File: config.mk
export PLATFORM = asap7
export DESIGN_NAME = pe_neuron_loader
export DESIGN_NICKNAME = d
export VERILOG_FILES = /design/src/rtl/pe_neuron_loader_pkg.sv /design/src/rtl/pe_lane_addr_counter.sv /design/src/rtl/pe_neuron_loader.sv
export SDC_FILE = /design/constraint.sdc
export NUM_CORES = 1
export LEC_CHECK = 0
export BUFFER_PORTS_ARGS = -buffer_cell BUFx4_ASAP7_75t_R
export CAP_MARGIN = 20
export CORE_UTILIZATION = 43
export CORNER = TC
export DETAILED_ROUTE_END_ITERATION = 16
export PLACE_DENSITY = 0.69
export SLEW_MARGIN = 15
export SYNTH_ARGS = -nofsm -noshare
export SYNTH_HDL_FRONTEND = slang
export SYNTH_SLANG_ARGS = --single-unit
File: constraint.sdc
# times in ps, capacitances in fF
create_clock -name clk -period 1300 [get_ports clk]
set_clock_uncertainty 15 [all_clocks]
set_input_delay 195 -clock clk [delete_from_list [all_inputs] [get_ports clk]]
set_output_delay 195 -clock clk [all_outputs]
set_load 1 [all_outputs]
File: src/rtl/pe_neuron_loader_pkg.sv
// Shared types and helpers for the PE neuron loader: FSM encoding and lane-index sizing.
package pe_neuron_loader_pkg;

    localparam int unsigned DEF_NUM_PE            = 4;
    localparam int unsigned DEF_PE_BUF_ADDR_WIDTH = 10;
    localparam int unsigned DEF_OP_WIDTH          = 16;
    localparam int unsigned DEF_COUNT_WIDTH       = 16;

    typedef enum logic [1:0] {
        ST_IDLE = 2'd0,
        ST_LOAD = 2'd1,
        ST_PAD  = 2'd2,
        ST_DONE = 2'd3
    } state_e;

    // Lane index needs at least one bit even for a single-lane build.
    function automatic int unsigned lane_width(input int unsigned num_pe);
        return (num_pe <= 1) ? 1 : $clog2(num_pe);
    endfunction

endpackage

File: src/rtl/pe_lane_addr_counter.sv
// Lane/round counter: walks lanes 0..NUM_PE-1 and bumps the buffer address on each wrap.
module pe_lane_addr_counter
    import pe_neuron_loader_pkg::*;
#(
    parameter int unsigned NUM_PE     = DEF_NUM_PE,
    parameter int unsigned ADDR_WIDTH = DEF_PE_BUF_ADDR_WIDTH,
    parameter int unsigned LANE_WIDTH = lane_width(NUM_PE)
) (
    input  logic                  clk,
    input  logic                  reset,
    input  logic                  clear,
    input  logic                  advance,
    input  logic [ADDR_WIDTH-1:0] base_addr,
    output logic [LANE_WIDTH-1:0] lane,
    output logic [ADDR_WIDTH-1:0] addr,
    output logic                  wrap_c
);

    localparam logic [LANE_WIDTH-1:0] LAST_LANE = LANE_WIDTH'(NUM_PE - 1);

    assign wrap_c = (lane == LAST_LANE);

    // addr carries base+round directly; overflow past the buffer top wraps silently.
    always_ff @(posedge clk or negedge reset) begin
        if (!reset) begin
            lane <= '0;
            addr <= '0;
        end else if (clear) begin
            lane <= '0;
            addr <= base_addr;
        end else if (advance) begin
            if (wrap_c) begin
                lane <= '0;
                addr <= addr + ADDR_WIDTH'(1);
            end else begin
                lane <= lane + LANE_WIDTH'(1);
            end
        end
    end

endmodule

File: src/rtl/pe_neuron_loader.sv
// Scatters a valid/ready word stream round-robin into NUM_PE neuron buffers.
// Optional zero padding of unfilled lanes in the last round: define PE_LOADER_ZERO_PAD_EN.
module pe_neuron_loader
    import pe_neuron_loader_pkg::*;
#(
    parameter int unsigned NUM_PE            = DEF_NUM_PE,
    parameter int unsigned PE_BUF_ADDR_WIDTH = DEF_PE_BUF_ADDR_WIDTH,
    parameter int unsigned OP_WIDTH          = DEF_OP_WIDTH,
    parameter int unsigned COUNT_WIDTH       = DEF_COUNT_WIDTH
) (
    input  logic                         clk,
    input  logic                         reset,
    input  logic                         cmd_start,
    input  logic [PE_BUF_ADDR_WIDTH-1:0] cmd_base_addr,
    input  logic [COUNT_WIDTH-1:0]       cmd_num_words,
    input  logic                         hold,
    input  logic [OP_WIDTH-1:0]          in_data,
    input  logic                         in_valid,
    output logic                         in_ready,
    output logic [NUM_PE-1:0]            pe_neuron_write_req,
    output logic [PE_BUF_ADDR_WIDTH-1:0] pe_neuron_write_addr,
    output logic [OP_WIDTH-1:0]          pe_neuron_write_data,
    output logic                         busy,
    output logic                         done
);

    localparam int unsigned LANE_WIDTH = lane_width(NUM_PE);

    state_e                         state_q;
    state_e                         state_d;
    logic [COUNT_WIDTH-1:0]         num_q;
    logic [COUNT_WIDTH-1:0]         count_q;
    logic [COUNT_WIDTH-1:0]         remaining_c;
    logic [LANE_WIDTH-1:0]          lane;
    logic [PE_BUF_ADDR_WIDTH-1:0]   lane_addr;
    logic                           wrap_c;
    logic                           start_c;
    logic                           accept_c;
    logic                           last_c;
    logic                           pad_fire_c;
    logic                           wr_fire_c;
    logic [OP_WIDTH-1:0]            wr_data_c;

    assign remaining_c = num_q - count_q;

    pe_lane_addr_counter #(
        .NUM_PE     (NUM_PE),
        .ADDR_WIDTH (PE_BUF_ADDR_WIDTH),
        .LANE_WIDTH (LANE_WIDTH)
    ) u_lane_addr (
        .clk       (clk),
        .reset     (reset),
        .clear     (start_c),
        .advance   (wr_fire_c),
        .base_addr (cmd_base_addr),
        .lane      (lane),
        .addr      (lane_addr),
        .wrap_c    (wrap_c)
    );

    // State register.
    always_ff @(posedge clk or negedge reset) begin
        if (!reset) begin
            state_q <= ST_IDLE;
        end else begin
            state_q <= state_d;
        end
    end

    // Next-state logic.
    always_comb begin
        state_d = state_q;
        case (state_q)
            ST_IDLE: begin
                if (cmd_start) begin
                    state_d = (cmd_num_words == '0) ? ST_DONE : ST_LOAD;
                end
            end
            ST_LOAD: begin
                if (last_c) begin
`ifdef PE_LOADER_ZERO_PAD_EN
                    // Pad only when the final word left lanes of its round unwritten.
                    state_d = wrap_c ? ST_DONE : ST_PAD;
`else
                    state_d = ST_DONE;
`endif
                end
            end
            ST_PAD: begin
                if (pad_fire_c && wrap_c) begin
                    state_d = ST_DONE;
                end
            end
            ST_DONE: state_d = ST_IDLE;
            default: state_d = ST_IDLE;
        endcase
    end

    // Handshake and write-strobe decode; in_ready never looks at in_valid.
    always_comb begin
        in_ready   = 1'b0;
        start_c    = 1'b0;
        pad_fire_c = 1'b0;
        case (state_q)
            ST_IDLE: start_c    = cmd_start;
            ST_LOAD: in_ready   = !hold && (remaining_c != '0);
            ST_PAD:  pad_fire_c = !hold;
            default: ;
        endcase
        accept_c  = in_valid && in_ready;
        last_c    = accept_c && (remaining_c == COUNT_WIDTH'(1));
        wr_fire_c = accept_c || pad_fire_c;
        wr_data_c = accept_c ? in_data : '0;
    end

    // Command latch, word counter and registered PE-side outputs.
    always_ff @(posedge clk or negedge reset) begin
        if (!reset) begin
            num_q                <= '0;
            count_q              <= '0;
            busy                 <= 1'b0;
            done                 <= 1'b0;
            pe_neuron_write_req  <= '0;
            pe_neuron_write_addr <= '0;
            pe_neuron_write_data <= '0;
        end else begin
            if (start_c) begin
                num_q   <= cmd_num_words;
                count_q <= '0;
            end else if (accept_c) begin
                count_q <= count_q + COUNT_WIDTH'(1);
            end
            busy <= (state_d != ST_IDLE);
            done <= (state_d == ST_DONE);
            if (wr_fire_c) begin
                pe_neuron_write_req  <= NUM_PE'(1) << lane;
                pe_neuron_write_addr <= lane_addr;
                pe_neuron_write_data <= wr_data_c;
            end else begin
                pe_neuron_write_req  <= '0;
            end
        end
    end

endmodule

=== Yosys cells after proc, flatten, opt, wreduce, memory -nomap -nowiden ===
Index checks and enable logic that the tools add are counted.
Widths: inputs -> output; s select.

* Flip-flop bits (word level): 78
* Input port bits: 47
* Output and inout port bits: 33
* Word-level logic and storage cells: 53

* Add/sub/neg operators: 4
* Equality and inequality tests: 6
* Shift-type cells: 1
* Muxes and demuxes: 18
* Reductions and logical operators: 14

{| class="wikitable"
|+ Operators by type and width
! cell !! number
|-
| $mux 16 || 3
|-
| $mux 10 || 3
|-
| $add 16x1->16 const B || 1
|-
| $eq 16x1->1 const B || 1
|-
| $logic_not 16->1 || 1
|-
| $reduce_bool 16->1 || 1
|-
| $sub 16x16->16 || 1
|-
| $mux 2 || 7
|-
| $add 10x1->10 const B || 1
|-
| $eq 2x2->1 const B || 4
|-
| $pmux 2 s4 || 1
|-
| $reduce_bool 2->1 || 4
|-
| $logic_and 1x1->1 || 4
|-
| $mux 4 || 1
|-
| $shl 1x2->4 const A || 1
|-
| $mux 1 || 3
|-
| $add 2x1->2 const B || 1
|-
| $eq 2x1->1 const B || 1
|-
| $logic_not 2->1 || 1
|-
| $reduce_and 2->1 || 1
|-
| $logic_not 1->1 || 1
|-
| $logic_or 1x1->1 || 1
|}

=== Depth between registers and ports, before layout ===
Gate-level depths: netlist of run 1.

* Depth in word-level cells: 9
* Gate-level depth with buffers: 14
* Depth with buffers taken out: 12

=== By module ===
Synthesis of run 1 repeated with hierarchy kept, for this count alone.

* Cell total of the unflattened synthesis: 535
* Area, all modules: 72.623 um2

{| class="wikitable"
|+ Modules (own cells, without submodules)
! module !! times used !! cells each !! area an instance (um2) !! sequential area each (um2)
|-
| pe_neuron_loader || 1 || 455 || 61.615 || 25.019
|-
| pe_lane_addr_counter || 1 || 80 || 11.008 || 4.549
|}

=== Worst setup path before layout of run 1 ===
OpenSTA, ideal clock, no wires.

* Path kind: register to output
* Start: register count_q[1]
* End: output port in_ready
* Arrival time: 397.0 ps
* Required time: 1,090.0 ps
* Slack: 693.0 ps
* Stages on the path, launching flop included: 10
* Path through: DFFASRHQNx1 > INVx2 > AO222x2 > AO32x1 > AOI21x1 > NOR3x1 > OR5x1 > OR5x1 > OR4x2 > OA21x2

* Word-level cells in the longest chain between the ends: 4

{| class="wikitable"
|+ Ends and longest elaborated chain
! item !! line !! text
|-
| start, declared || pe_neuron_loader.sv:32 || <nowiki>logic [COUNT_WIDTH-1:0] count_q;</nowiki>
|-
| start signal, assigned || pe_neuron_loader.sv:131 || <nowiki>count_q <= count_q + COUNT_WIDTH'(1);</nowiki>
|-
| $sub 16x16->16 || pe_neuron_loader.sv:44 || <nowiki>assign remaining_c = num_q - count_q;</nowiki>
|-
| $reduce_bool 16->1 || pe_neuron_loader.sv:106 || <nowiki>ST_LOAD: in_ready = !hold && (remaining_c != '0);</nowiki>
|-
| $logic_and 1x1->1 || pe_neuron_loader.sv:106 ||
|-
| $mux 1 || pe_neuron_loader.sv:104 || <nowiki>case (state_q)</nowiki>
|-
| end, declared || pe_neuron_loader.sv:19 || <nowiki>output logic in_ready,</nowiki>
|}

Every way passes these cells.

=== Worst setup path after layout of run 1 ===
* Start: register count_q[0]
* End: output port in_ready

Same word-level chain as after synthesis.

==> flow_summary.json, run 1 <==
{
  "groute.usage.overall_pct": 8.476,
  "synth_sequential_area_ratio_pct": 40.26,
  "p_leak_nw": 61.57,
  "slowest_cell_on_the_critical_path": "DFFASRHQNx1",
  "finalWorstSetupSlack_ps": 567.1,
  "detailed_route_wl_um": 1570,
  "globalRoute.totalOverflow": 0,
  "area_growth_pct": 20.11,
  "rows": 48,
  "vias_after_detailed_routing": 5511,
  "synth_compound_gate_area_share_pct": 23.61,
  "drc": 0,
  "routedWlPerCell_um": 2.026,
  "setup-violations-final": 0,
  "syn_area_um2": 73.44,
  "synth_area_leader_cell": "DFFASRHQNx1",
  "critical_path_start_type": "flip-flop",
  "drt_pre_antenna_iters": 3,
  "switchingPower_mw": 0.1643,
  "fillerInstances": 853,
  "cts_repair_resize_count": 0,
  "place_congestion": 0.5778,
  "worst_setup_hold_path_clk_slew_ps": 29,
  "clock_share_of_power_pct": 12.3,
  "die_x_um": 15.07,
  "synth.distinct_cells": 46,
  "cts_tree": "built",
  "final_nets": 721,
  "finish.cell_count_without_fillers": 775,
  "layout.cells.most_common_list": "BUFx4, INVx1, DFFASRHQNx1, TIEHIx1, AND2x2",
  "finalHoldViolCount": 0,
  "max-cap-violations": 0,
  "synth-simple-area-share_pct": 21.54,
  "via_per_inst": 7.111,
  "path_common_cell": "OR5x1",
  "crit_family": "simple AND/OR/NAND/NOR gates",
  "final_common_cell": "BUFx4",
  "tns_ps": 0,
  "critical_path_class": "reg2out",
  "end_kind": "output pin",
  "die_h_um": 15.07,
  "htree_levels": 3,
  "synth_comb_area_leader": "compound AO/OA/AOI/OAI gates",
  "switching_part_of_the_total_power_pct": 41.59,
  "critPathRequiredTime_ps": 1090,
  "cts_hold_buffers": 0,
  "grt_first_pass_wirelength_um": 2491,
  "critical_path.cell_chain": "INVx3, AO222x2, AO32x1, AOI21x1, NOR3x1, OR5x1, OR5x1, OR4x2, OA21x2, BUFx4",
  "combPwrFrac_pct": 57.7,
  "synth_adder_area_share_pct": 0.5360,
  "post-route-min-period_ps": 732.9,
  "cts_buffers": 9,
  "design.core.area_um2": 168.7,
  "syn_inst": 528,
  "dp_hpwl_um": 1156,
  "drive_gt1_share_pct": 36.97,
  "antenna-diode-count": 0,
  "grt_pass1_vias": 5044,
  "worstHoldPathType": "reg2reg",
  "cts_buffer_depth": 2,
  "cp.arrival_ps": 523,
  "syn_avg_cell_area_um2": 0.1391,
  "pre_cts_ws_ps": 645.1,
  "timing.critical_path.buf_inv": 2,
  "outcome": "finished, final reports clean",
  "seq_power_share_pct": 30.0,
  "post-cts-setup-buffers": 0,
  "total_internal_power_mw": 0.2307,
  "vdd_ir_drop_max_mv": 1.301,
  "ys_top_cells_by_area": "DFFASRHQNx1, XNOR2x2, AND2x2",
  "report.final.slew_viol_count": 0,
  "insertion_delay_ps": 68,
  "post-synth-top-area-fraction_pct": 40.26,
  "design.die.area_um2": 227.0,
  "achievable-frequency_mhz": 1364,
  "postSynth.topFlopCell": "DFFASRHQNx1",
  "grt_setup_unrepaired": "no",
  "port_buffers": 79,
  "initial_utilization_pct": 43.54,
  "cts.root.buffer_cell": "BUFx4",
  "post-route-period-util_pct": 56.38,
  "numPlacedInstances": 757,
  "clock_sinks": 78,
  "ys.warnings.count": 1,
  "asyncSetResetFlopFracSynth_pct": 100.0,
  "io_pins": 80,
  "multiInputGateArea_um2": 38.21,
  "grt_max_degree": 79,
  "worstMarginPinSlew_ps": 210.6,
  "seq_area_um2": 29.57,
  "critPathMaxFanout": 9,
  "timing.slew.headroom_pct": 34.20,
  "post_synth_xor_area_fraction_pct": 6.353,
  "drtIter0Drc": 132,
  "drt.antenna.violating_nets": 0,
  "slowest_delay_ps": 100,
  "synth-seq-cells": 78,
  "pwr_cell_area_nw_per_um2": 4478
}
layer usage:
layer  wire length [um]  GRT usage, %  up-vias
M7                    0             0        -
M6                    0             0        0
M5                   73         3.007        0
M4                  127         1.966       85
M3                  780         17.11      326
M2                  590         19.30     3065
M1                    -             -     2035
state kept, by name, summed over array words and instances (netlist names):
register	count
busy	1
u_lane_addr.addr	10
done	1
u_lane_addr.lane	2
count_q	16
pe_neuron_write_req	4
pe_neuron_write_data	16
num_q	16
pe_neuron_write_addr	10
state_q	2
worst register-to-register path: stages, from the launching register on:
cell	delay, ps
DFFASRHQNx1	100
INVx3	15
AO222x2	48
AO32x1	40
AOI21x1	21
NOR3x1	18
OR5x1	46
OR5x1	54
OR4x2	57
OAI21x1	57
AND2x2	55
AO22x1	34
stage by stage:
step                      total power [mW]  hold WS, ps  cell area, um^2  util (%)
after global placement              0.3426        52.86            85.75     50.84
final                               0.3950        51.82            88.21     52.30
after detailed placement            0.3461        52.65            85.75     50.84
after global routing                0.4091        53.58            88.21     52.30
after CTS                           0.3943        51.59            87.92     52.13
after floorplan                     0.3153        55.00            76.81         -
final timing paths:
path	startpoint	to	slack [ps]	cells past startpoint
max reg2reg	count_q[0]	pe_neuron_write_data[5]	723	11
min	pe_neuron_write_data[4]	pe_neuron_write_data[4]	52	2
min reg2reg	pe_neuron_write_data[4]	pe_neuron_write_data[4]	52	2
min in group asynchronous	reset	pe_neuron_write_data[14]	139	1
max	count_q[0]	in_ready	567	10
max in group asynchronous	reset	num_q[1]	1066	1
cells by family (layout without fill, tap and decap cells):
family	count (synthesis)	after routing
and+or+nand+nor	168	168
DFF	78	78
buffers and inverters	105	179
other	1	78
adders and majority gates	3	3
xor gates and xnor gates	29	29
AOI/OAI and AO/OA	144	144
cells in the mapped netlist (2+ instances only):
cell and count:
OAI21x1 11, DFFASRHQNx1 78, AO211x2 4, OR3x1 15
AO22x2 10, MAJx2 3, XOR2x2 3, AO21x1 33
OA21x2 21, BUFx3 5, AND2x2 44, OR2x2 13
AND4x1 5, NAND3x1 3, NAND2x1 36, OA211x2 15
AO32x1 13, XNOR2x2 25, AND3x1 18, AOI21x1 7
OR4x2 2, NOR2x1 6, OR4x1 12, BUFx6f 2
BUFx2 16, AO22x1 16, AO222x2 3, INVx1 78
AND5x1 2, INVx2 2, NOR3x1 2, AOI211x1 2
AOI221x1 2, NAND2x2 2, OA31x2 2, OAI22x1 2
OR5x1 6
power by group through the flow:
stage / Clock [mW] / Combinational (mW) / Sequential, mW
final: 0.0486 / 0.228 / 0.118
after global routing: 0.0516 / 0.237 / 0.120
after CTS: 0.0491 / 0.227 / 0.118
after detailed placement: 0 / 0.226 / 0.120
after global placement: 0 / 0.223 / 0.120
after floorplan: 0 / 0.206 / 0.109
area by class of cell:
type                            count  share of cell area [%]
Clock buffer                       10                   1.273
Clock inverter                      6                   1.190
Inverter                           81                   4.083
Multi-Input combinational cell    344                   43.32
Sequential cell                    78                   33.52
Tap cell                           96                   3.174
Tie cell                           78                   3.868
Timing Repair Buffer               82                   9.570
(Power assumes the default switching activity.)
==> run 2, diff against run 1 <==
--- a/config.mk
+++ b/config.mk
@@ -5,12 +5,13 @@
 export SDC_FILE = /design/constraint.sdc
 export NUM_CORES = 1
 export LEC_CHECK = 0
+export ABC_AREA = 1
 export BUFFER_PORTS_ARGS = -buffer_cell BUFx4_ASAP7_75t_R
 export CAP_MARGIN = 20
 export CORE_UTILIZATION = 43
 export CORNER = TC
 export DETAILED_ROUTE_END_ITERATION = 16
-export PLACE_DENSITY = 0.69
+export PLACE_DENSITY = 0.71
 export SLEW_MARGIN = 15
 export SYNTH_ARGS = -nofsm -noshare
 export SYNTH_HDL_FRONTEND = slang
==> constraint.sdc (replaced) <==
# times in ps, capacitances in fF
create_clock -name clk -period 650 [get_ports clk]
set_clock_uncertainty 15 [all_clocks]
set_input_delay 97.5 -clock clk [delete_from_list [all_inputs] [get_ports clk]]
set_output_delay 97.5 -clock clk [all_outputs]
set_load 1 [all_outputs]
==> run 2 against run 1 <==
Combinational power increased to 2.9 times the previous value. Synthesized cell count increased by 27%. Critical path type unchanged. Non-clock buffer count unchanged. Setup slack got worse by 470 ps. Sequential cell count unchanged. Largest cell class unchanged. First-iteration DRC count decreased by 0.76%.
==> flow_summary.json, run 2 <==
{
  "outcome": "finished, final reports clean",
  "finalHoldViolCount": 0,
  "post-route-period-util_pct": 85.36,
  "final.hold.worst_slack_ps": 37.02,
  "r2r-start": "count_q[10]",
  "post-synth-top-area-fraction_pct": 34.89,
  "grt_first_pass_wirelength_um": 2579,
  "post-cts-setup-buffers": 0,
  "globalRoute.totalOverflow": 0,
  "synth_area_leader_cell": "DFFASRHQNx1",
  "synth.distinct_cells": 31,
  "critical_path.cell_chain": "XNOR2x1, NAND2x2, INVx2, NAND2x2, NOR2x1, NAND2x1, AOI21x1, NOR2x1, NOR2x1, NAND2x1, NOR2x1, AOI21x1, BUFx4",
  "cts_tree": "built",
  "worst_setup_hold_path_clk_slew_ps": 27,
  "end_kind": "output pin",
  "biggestRegsByFlops": "count_q: 16 flops, num_q: 16 flops, pe_neuron_write_data: 16 flops",
  "m4_usage_pct": 2.510,
  "setup-violations-final": 0,
  "layout.cells.most_common_list": "INVx1, NAND2x1, NOR2x1",
  "numPlacedInstances": 904,
  "fillerInstances": 1021,
  "insertion_delay_ps": 65,
  "final_nets": 860,
  "critPathMaxFanout": 9,
  "r2r-end": "u_lane_addr.addr[2]",
  "crit_family": "simple AND/OR/NAND/NOR gates",
  "p_leak_nw": 66.15,
  "critPathRequiredTime_ps": 538,
  "critical_path_class": "reg2out",
  "critical_path_start_type": "flip-flop",
  "power_mw": 1.004,
  "design.core.area_um2": 192.6,
  "worstHoldPathType": "in2async",
  "drt.antenna.violating_nets": 0,
  "grt_util_m2_pct": 17.93,
  "post-route-min-period_ps": 554.8,
  "syn_area_um2": 84.74,
  "final_common_cell": "INVx1",
  "drc": 0,
  "routedWlPerCell_um": 1.695,
  "grt_busiest_layer": "M2",
  "timing.slew.headroom_pct": 24.84,
  "vias_after_detailed_routing": 5691,
  "die_h_um": 16.04,
  "cts_hold_buffers": 0,
  "area_growth_pct": 16.78,
  "timing.critical_path.buf_inv": 2,
  "io_pins": 80,
  "dp_area_um2": 96.87,
  "antenna-diode-count": 0,
  "slowest_cell_on_the_critical_path": "DFFASRHQNx1",
  "worst-r2r-setup-slack_ps": 116,
  "synth_most_common_cell": "INVx1",
  "drtIter0Drc": 131,
  "postSynth.topFlopCell": "DFFASRHQNx1",
  "worstMarginPinSlew_ps": 240.5,
  "groute.usage.overall_pct": 7.533,
  "cts_buffer_depth": 2,
  "place_congestion": 0.5374,
  "pre_cts_ws_ps": 113.7,
  "grt_setup_unrepaired": "no",
  "port_buffers": 79,
  "via_per_inst": 6.186,
  "grt_max_degree": 79,
  "achievable-frequency_mhz": 1802,
  "report.final.slew_viol_count": 0,
  "design_area_um2": 98.95,
  "grt_pass1_vias": 5277,
  "initial_utilization_pct": 44.00,
  "slowest_delay_ps": 98,
  "cts.root.buffer_cell": "BUFx4",
  "detailed_route_wl_um": 1559,
  "max-cap-violations": 0,
  "ys_top_cells_by_area": "DFFASRHQNx1, NAND2x1, NOR2x1",
  "cts_buffers": 9,
  "m3_usage_pct": 14.43,
  "cp.arrival_ps": 442,
  "cts_repair_resize_count": 0,
  "dp_hpwl_um": 1257,
  "drive_gt1_share_pct": 21.39,
  "syn_avg_cell_area_um2": 0.1259,
  "clock_sinks": 78,
  "synth-seq-cells": 78,
  "ys.warnings.count": 1,
  "tns_ps": 0,
  "path_common_cell": "NOR2x1",
  "htree_levels": 3,
  "asyncSetResetFlopFracSynth_pct": 100.0,
  "utilization_pct": 51.38,
  "rows": 51,
  "pwr_cell_area_nw_per_um2": 10150,
  "finalWorstSetupSlack_ps": 95.19,
  "finish.cell_count_without_fillers": 920,
  "drt_pre_antenna_iters": 3,
  "design.die.area_um2": 257.2,
  "worst_r2r_path_depth": 16,
  "syn_inst": 673,
  "die_x_um": 16.04,
  "post_synth_most_frequent_cells": "INVx1, NAND2x1, NOR2x1",
  "vdd_ir_drop_max_mv": 2.500,
  "synth_sequential_area_ratio_pct": 34.89
}
[run 2: kinds of logic after synthesis]
logic type | count (synthesis) | share of synthesized area (%)
simple gates | 259 | 27.74
compound gates | 145 | 18.98
buf+inv | 139 | 8.655
other cells | 1 | 0.05162
xor+xnor | 51 | 9.687
flops | 78 | 34.89
[run 2: report_power, final]
part | switching, mW | total [mW] | internal [mW] | leakage (nW)
clock network | 0.0536 | 0.0908 | 0.0372 | 2.02
logic | 0.363 | 0.661 | 0.298 | 51.3
registers | 0.0701 | 0.252 | 0.182 | 12.8
[run 2: worst reg2reg max path: cells and delay by family, from the launching register on]
family                    cells  stage delay, ps
AOI/OAI and AO/OA             4             155
xor gates and xnor gates      1              45
buffers and inverters         1              19
and+or+nand+nor              10             183
DFF                           1              98
[run 2: per-layer routing]
layer  share of wire (%)  up-vias  routed length [um]
M7                     0        -                   0
M6                     0        0                   0
M5                   3.0        0                  47
M4                   8.0       48                 124
M3                    47      246                 740
M2                    41     3100                 646
M1                     -     2297                   -
[run 2: worst max-delay path by stage]
stage	startpoint	to	slack (ps)	cells past startpoint
after floorplan	num_q[4]	u_lane_addr.addr[0]	197	16
after global placement	count_q[10]	u_lane_addr.addr[4]	118	16
after detailed placement	count_q[10]	u_lane_addr.addr[9]	114	16
after CTS	count_q[10]	in_ready	93	13
after global routing	count_q[10]	in_ready	72	13
final	count_q[10]	in_ready	95	13
[run 2: cell type report]
class,count,area [um^2],share of cell area [%]
Clock buffer,11,1.196,1.208
Clock inverter,5,0.8894,0.8988
Inverter,109,4.797,4.848
Multi-Input combinational cell,455,47.79,48.30
Sequential cell,78,29.57,29.88
Tap cell,102,2.974,3.006
Tie cell,78,3.412,3.448
Timing Repair Buffer,82,8.325,8.413
==> run 3, diff against run 2 <==
--- a/config.mk
+++ b/config.mk
@@ -8,10 +8,12 @@
 export ABC_AREA = 1
 export BUFFER_PORTS_ARGS = -buffer_cell BUFx4_ASAP7_75t_R
 export CAP_MARGIN = 20
-export CORE_UTILIZATION = 43
+export CELL_PAD_IN_SITES_DETAIL_PLACEMENT = 1
+export CELL_PAD_IN_SITES_GLOBAL_PLACEMENT = 2
+export CORE_UTILIZATION = 35
 export CORNER = TC
 export DETAILED_ROUTE_END_ITERATION = 16
-export PLACE_DENSITY = 0.71
+export PLACE_DENSITY = 0.84
 export SLEW_MARGIN = 15
 export SYNTH_ARGS = -nofsm -noshare
 export SYNTH_HDL_FRONTEND = slang
==> constraint.sdc (replaced) <==
# times in ps, capacitances in fF
create_clock -name clk -period 650 [get_ports clk]
set_clock_uncertainty 15 [all_clocks]
set_input_delay 65 -clock clk [delete_from_list [all_inputs] [get_ports clk]]
set_output_delay 65 -clock clk [all_outputs]
set_load 1 [all_outputs]
==> run 3 against run 2 <==
Register-to-register slack lost 3 ps. Global-route usage shrank 0.43 points. Sequential cell count unchanged. Core utilization is 9.9 points lower. Worst hold slack worse by 30 ps. Maximum frequency up 3.3%. Critical endpoint is now u_lane_addr.addr[8].
==> flow_summary.json, run 3 (same netlist as run 2, synthesis figures left out) <==
{
  "m3_wirelength_um": 830,
  "initial_utilization_pct": 35.53,
  "clock_share_of_power_pct": 8.9,
  "die_x_um": 17.56,
  "seq_power_share_pct": 25.1,
  "critical_path_start_type": "flip-flop",
  "grt_first_pass_wirelength_um": 2813,
  "htree_levels": 3,
  "rows": 57,
  "clock_sinks": 78,
  "design_area_um2": 99.06,
  "finish.cell_count_without_fillers": 932,
  "finalHoldViolCount": 0,
  "cts_repair_resize_count": 0,
  "finalWorstSetupSlack_ps": 112.7,
  "worst_setup_hold_path_clk_slew_ps": 28,
  "area_growth_pct": 16.90,
  "drt.antenna.violating_nets": 0,
  "setup-violations-final": 0,
  "critPathRequiredTime_ps": 682,
  "groute.usage.overall_pct": 7.105,
  "vdd_ir_drop_max_mv": 2.669,
  "grt_pass1_vias": 5555,
  "wire_length_on_m2_um": 737,
  "via_per_inst": 6.224,
  "drc": 0,
  "worstMarginPinSlew_ps": 227.7,
  "end_kind": "flip-flop",
  "m4WireLength_um": 129,
  "cp.arrival_ps": 569,
  "achievable-frequency_mhz": 1861,
  "outcome": "finished, final reports clean",
  "post-route-period-util_pct": 82.66,
  "max-cap-violations": 0,
  "switching_part_of_the_total_power_pct": 48.88,
  "insertion_delay_ps": 65,
  "cts_buffers": 9,
  "drive_gt1_share_pct": 21.39,
  "pre_cts_ws_ps": 111.2,
  "drt_pre_antenna_iters": 4,
  "cts_hold_buffers": 0,
  "vias_after_detailed_routing": 5801,
  "timing.slew.headroom_pct": 28.83,
  "worstHoldPathType": "in2async",
  "tns_ps": 0,
  "pwr_cell_area_nw_per_um2": 10180,
  "power_mw": 1.009,
  "antenna-diode-count": 0,
  "drtIter0Drc": 95,
  "io_pins": 80,
  "biggestRegsByFlops": "count_q: 16 flops, num_q: 16 flops, pe_neuron_write_data: 16 flops",
  "routedWlPerCell_um": 1.864,
  "globalRoute.totalOverflow": 0,
  "critPathMaxFanout": 18,
  "post-cts-setup-buffers": 0,
  "critical_path_class": "reg2reg",
  "cts_tree": "built",
  "design.die.area_um2": 308.3,
  "final_common_cell": "INVx1",
  "utilization_pct": 41.53,
  "cts_buffer_depth": 2,
  "dp_area_um2": 97.22,
  "final_nets": 860,
  "report.final.slew_viol_count": 0,
  "grt_max_degree": 79,
  "layout.cells.most_common_list": "INVx1, NAND2x1, NOR2x1",
  "p_leak_nw": 66.07,
  "detailed_route_wl_um": 1737,
  "place_congestion": 0.5687,
  "numPlacedInstances": 916,
  "grt_setup_unrepaired": "no",
  "die_h_um": 17.56,
  "combPwrFrac_pct": 66.0,
  "design.core.area_um2": 238.5,
  "dp_hpwl_um": 1404,
  "final.hold.worst_slack_ps": 7.197,
  "cts.root.buffer_cell": "BUFx4",
  "port_buffers": 79,
  "total_internal_power_mw": 0.5157,
  "fillerInstances": 1556,
  "post-route-min-period_ps": 537.3,
  "switchingPower_mw": 0.4931
}
[run 3: cell types whose count changed in the layout (fill, tap and decap cells not counted), sizes merged]
| cell | delta |
|---|---|
| CKINVDC | -1 |
| BUF | -1 |
| INV | +2 |
[run 3: critical path, stage by stage (launching register included)]
cell and delay, ps:
DFFASRHQNx1 97, XNOR2x1 44, NAND2x2 28, INVx2 19, NAND2x2 17, OAI21x1 18
INVx1 22, AOI21x1 15, NOR2x1 14, NOR2x1 14, NAND2x1 13, NOR2x1 17
AOI21x1 24, AOI21x1 45, OAI21x1 73, NAND2x1 21, NAND2x1 15
[run 3: cell type report]
cell class / count / area, um^2 / area share (%)
clock buffers: 10 / 1.094 / 1.104
flip-flops and latches: 78 / 29.57 / 29.85
repair buffers: 82 / 8.325 / 8.404
tie cells: 78 / 3.412 / 3.444
clock inverters: 6 / 0.7436 / 0.7507
multi-input cells: 455 / 47.79 / 48.25
inverters: 109 / 4.797 / 4.843
well taps: 114 / 3.324 / 3.356
[run 3: final timing paths]
path,start,slack (ps),to,cells past startpoint
min in group clk,in_data[15],9,pe_neuron_write_data[15],2
worst min-delay path,reset,7,pe_neuron_write_data[4],1
worst max register to register,count_q[10],113,u_lane_addr.addr[8],16
worst min register to register,pe_neuron_write_data[4],52,pe_neuron_write_data[4],2
max in group asynchronous,reset,548,num_q[2],1
worst max-delay path,count_q[10],113,u_lane_addr.addr[8],16
[run 3: routing by layer]
metal	vias up	track usage (%)	part of all wire [%]
M1	2297	-	-
M2	3241	16.75	42
M3	212	13.83	48
M4	51	2.515	7.4
M5	0	1.673	2.3
M6	0	0	0
M7	-	0	0
[run 3: power groups by stage]
| stage | registers (mW) | clock network [mW] | logic (mW) |
|---|---|---|---|
| floorplan | 0.219 | 0 | 0.634 |
| global placement | 0.258 | 0 | 0.666 |
| detailed placement | 0.258 | 0 | 0.669 |
| CTS | 0.254 | 0.0912 | 0.670 |
| global route | 0.259 | 0.0955 | 0.702 |
| finish | 0.253 | 0.0899 | 0.665 |
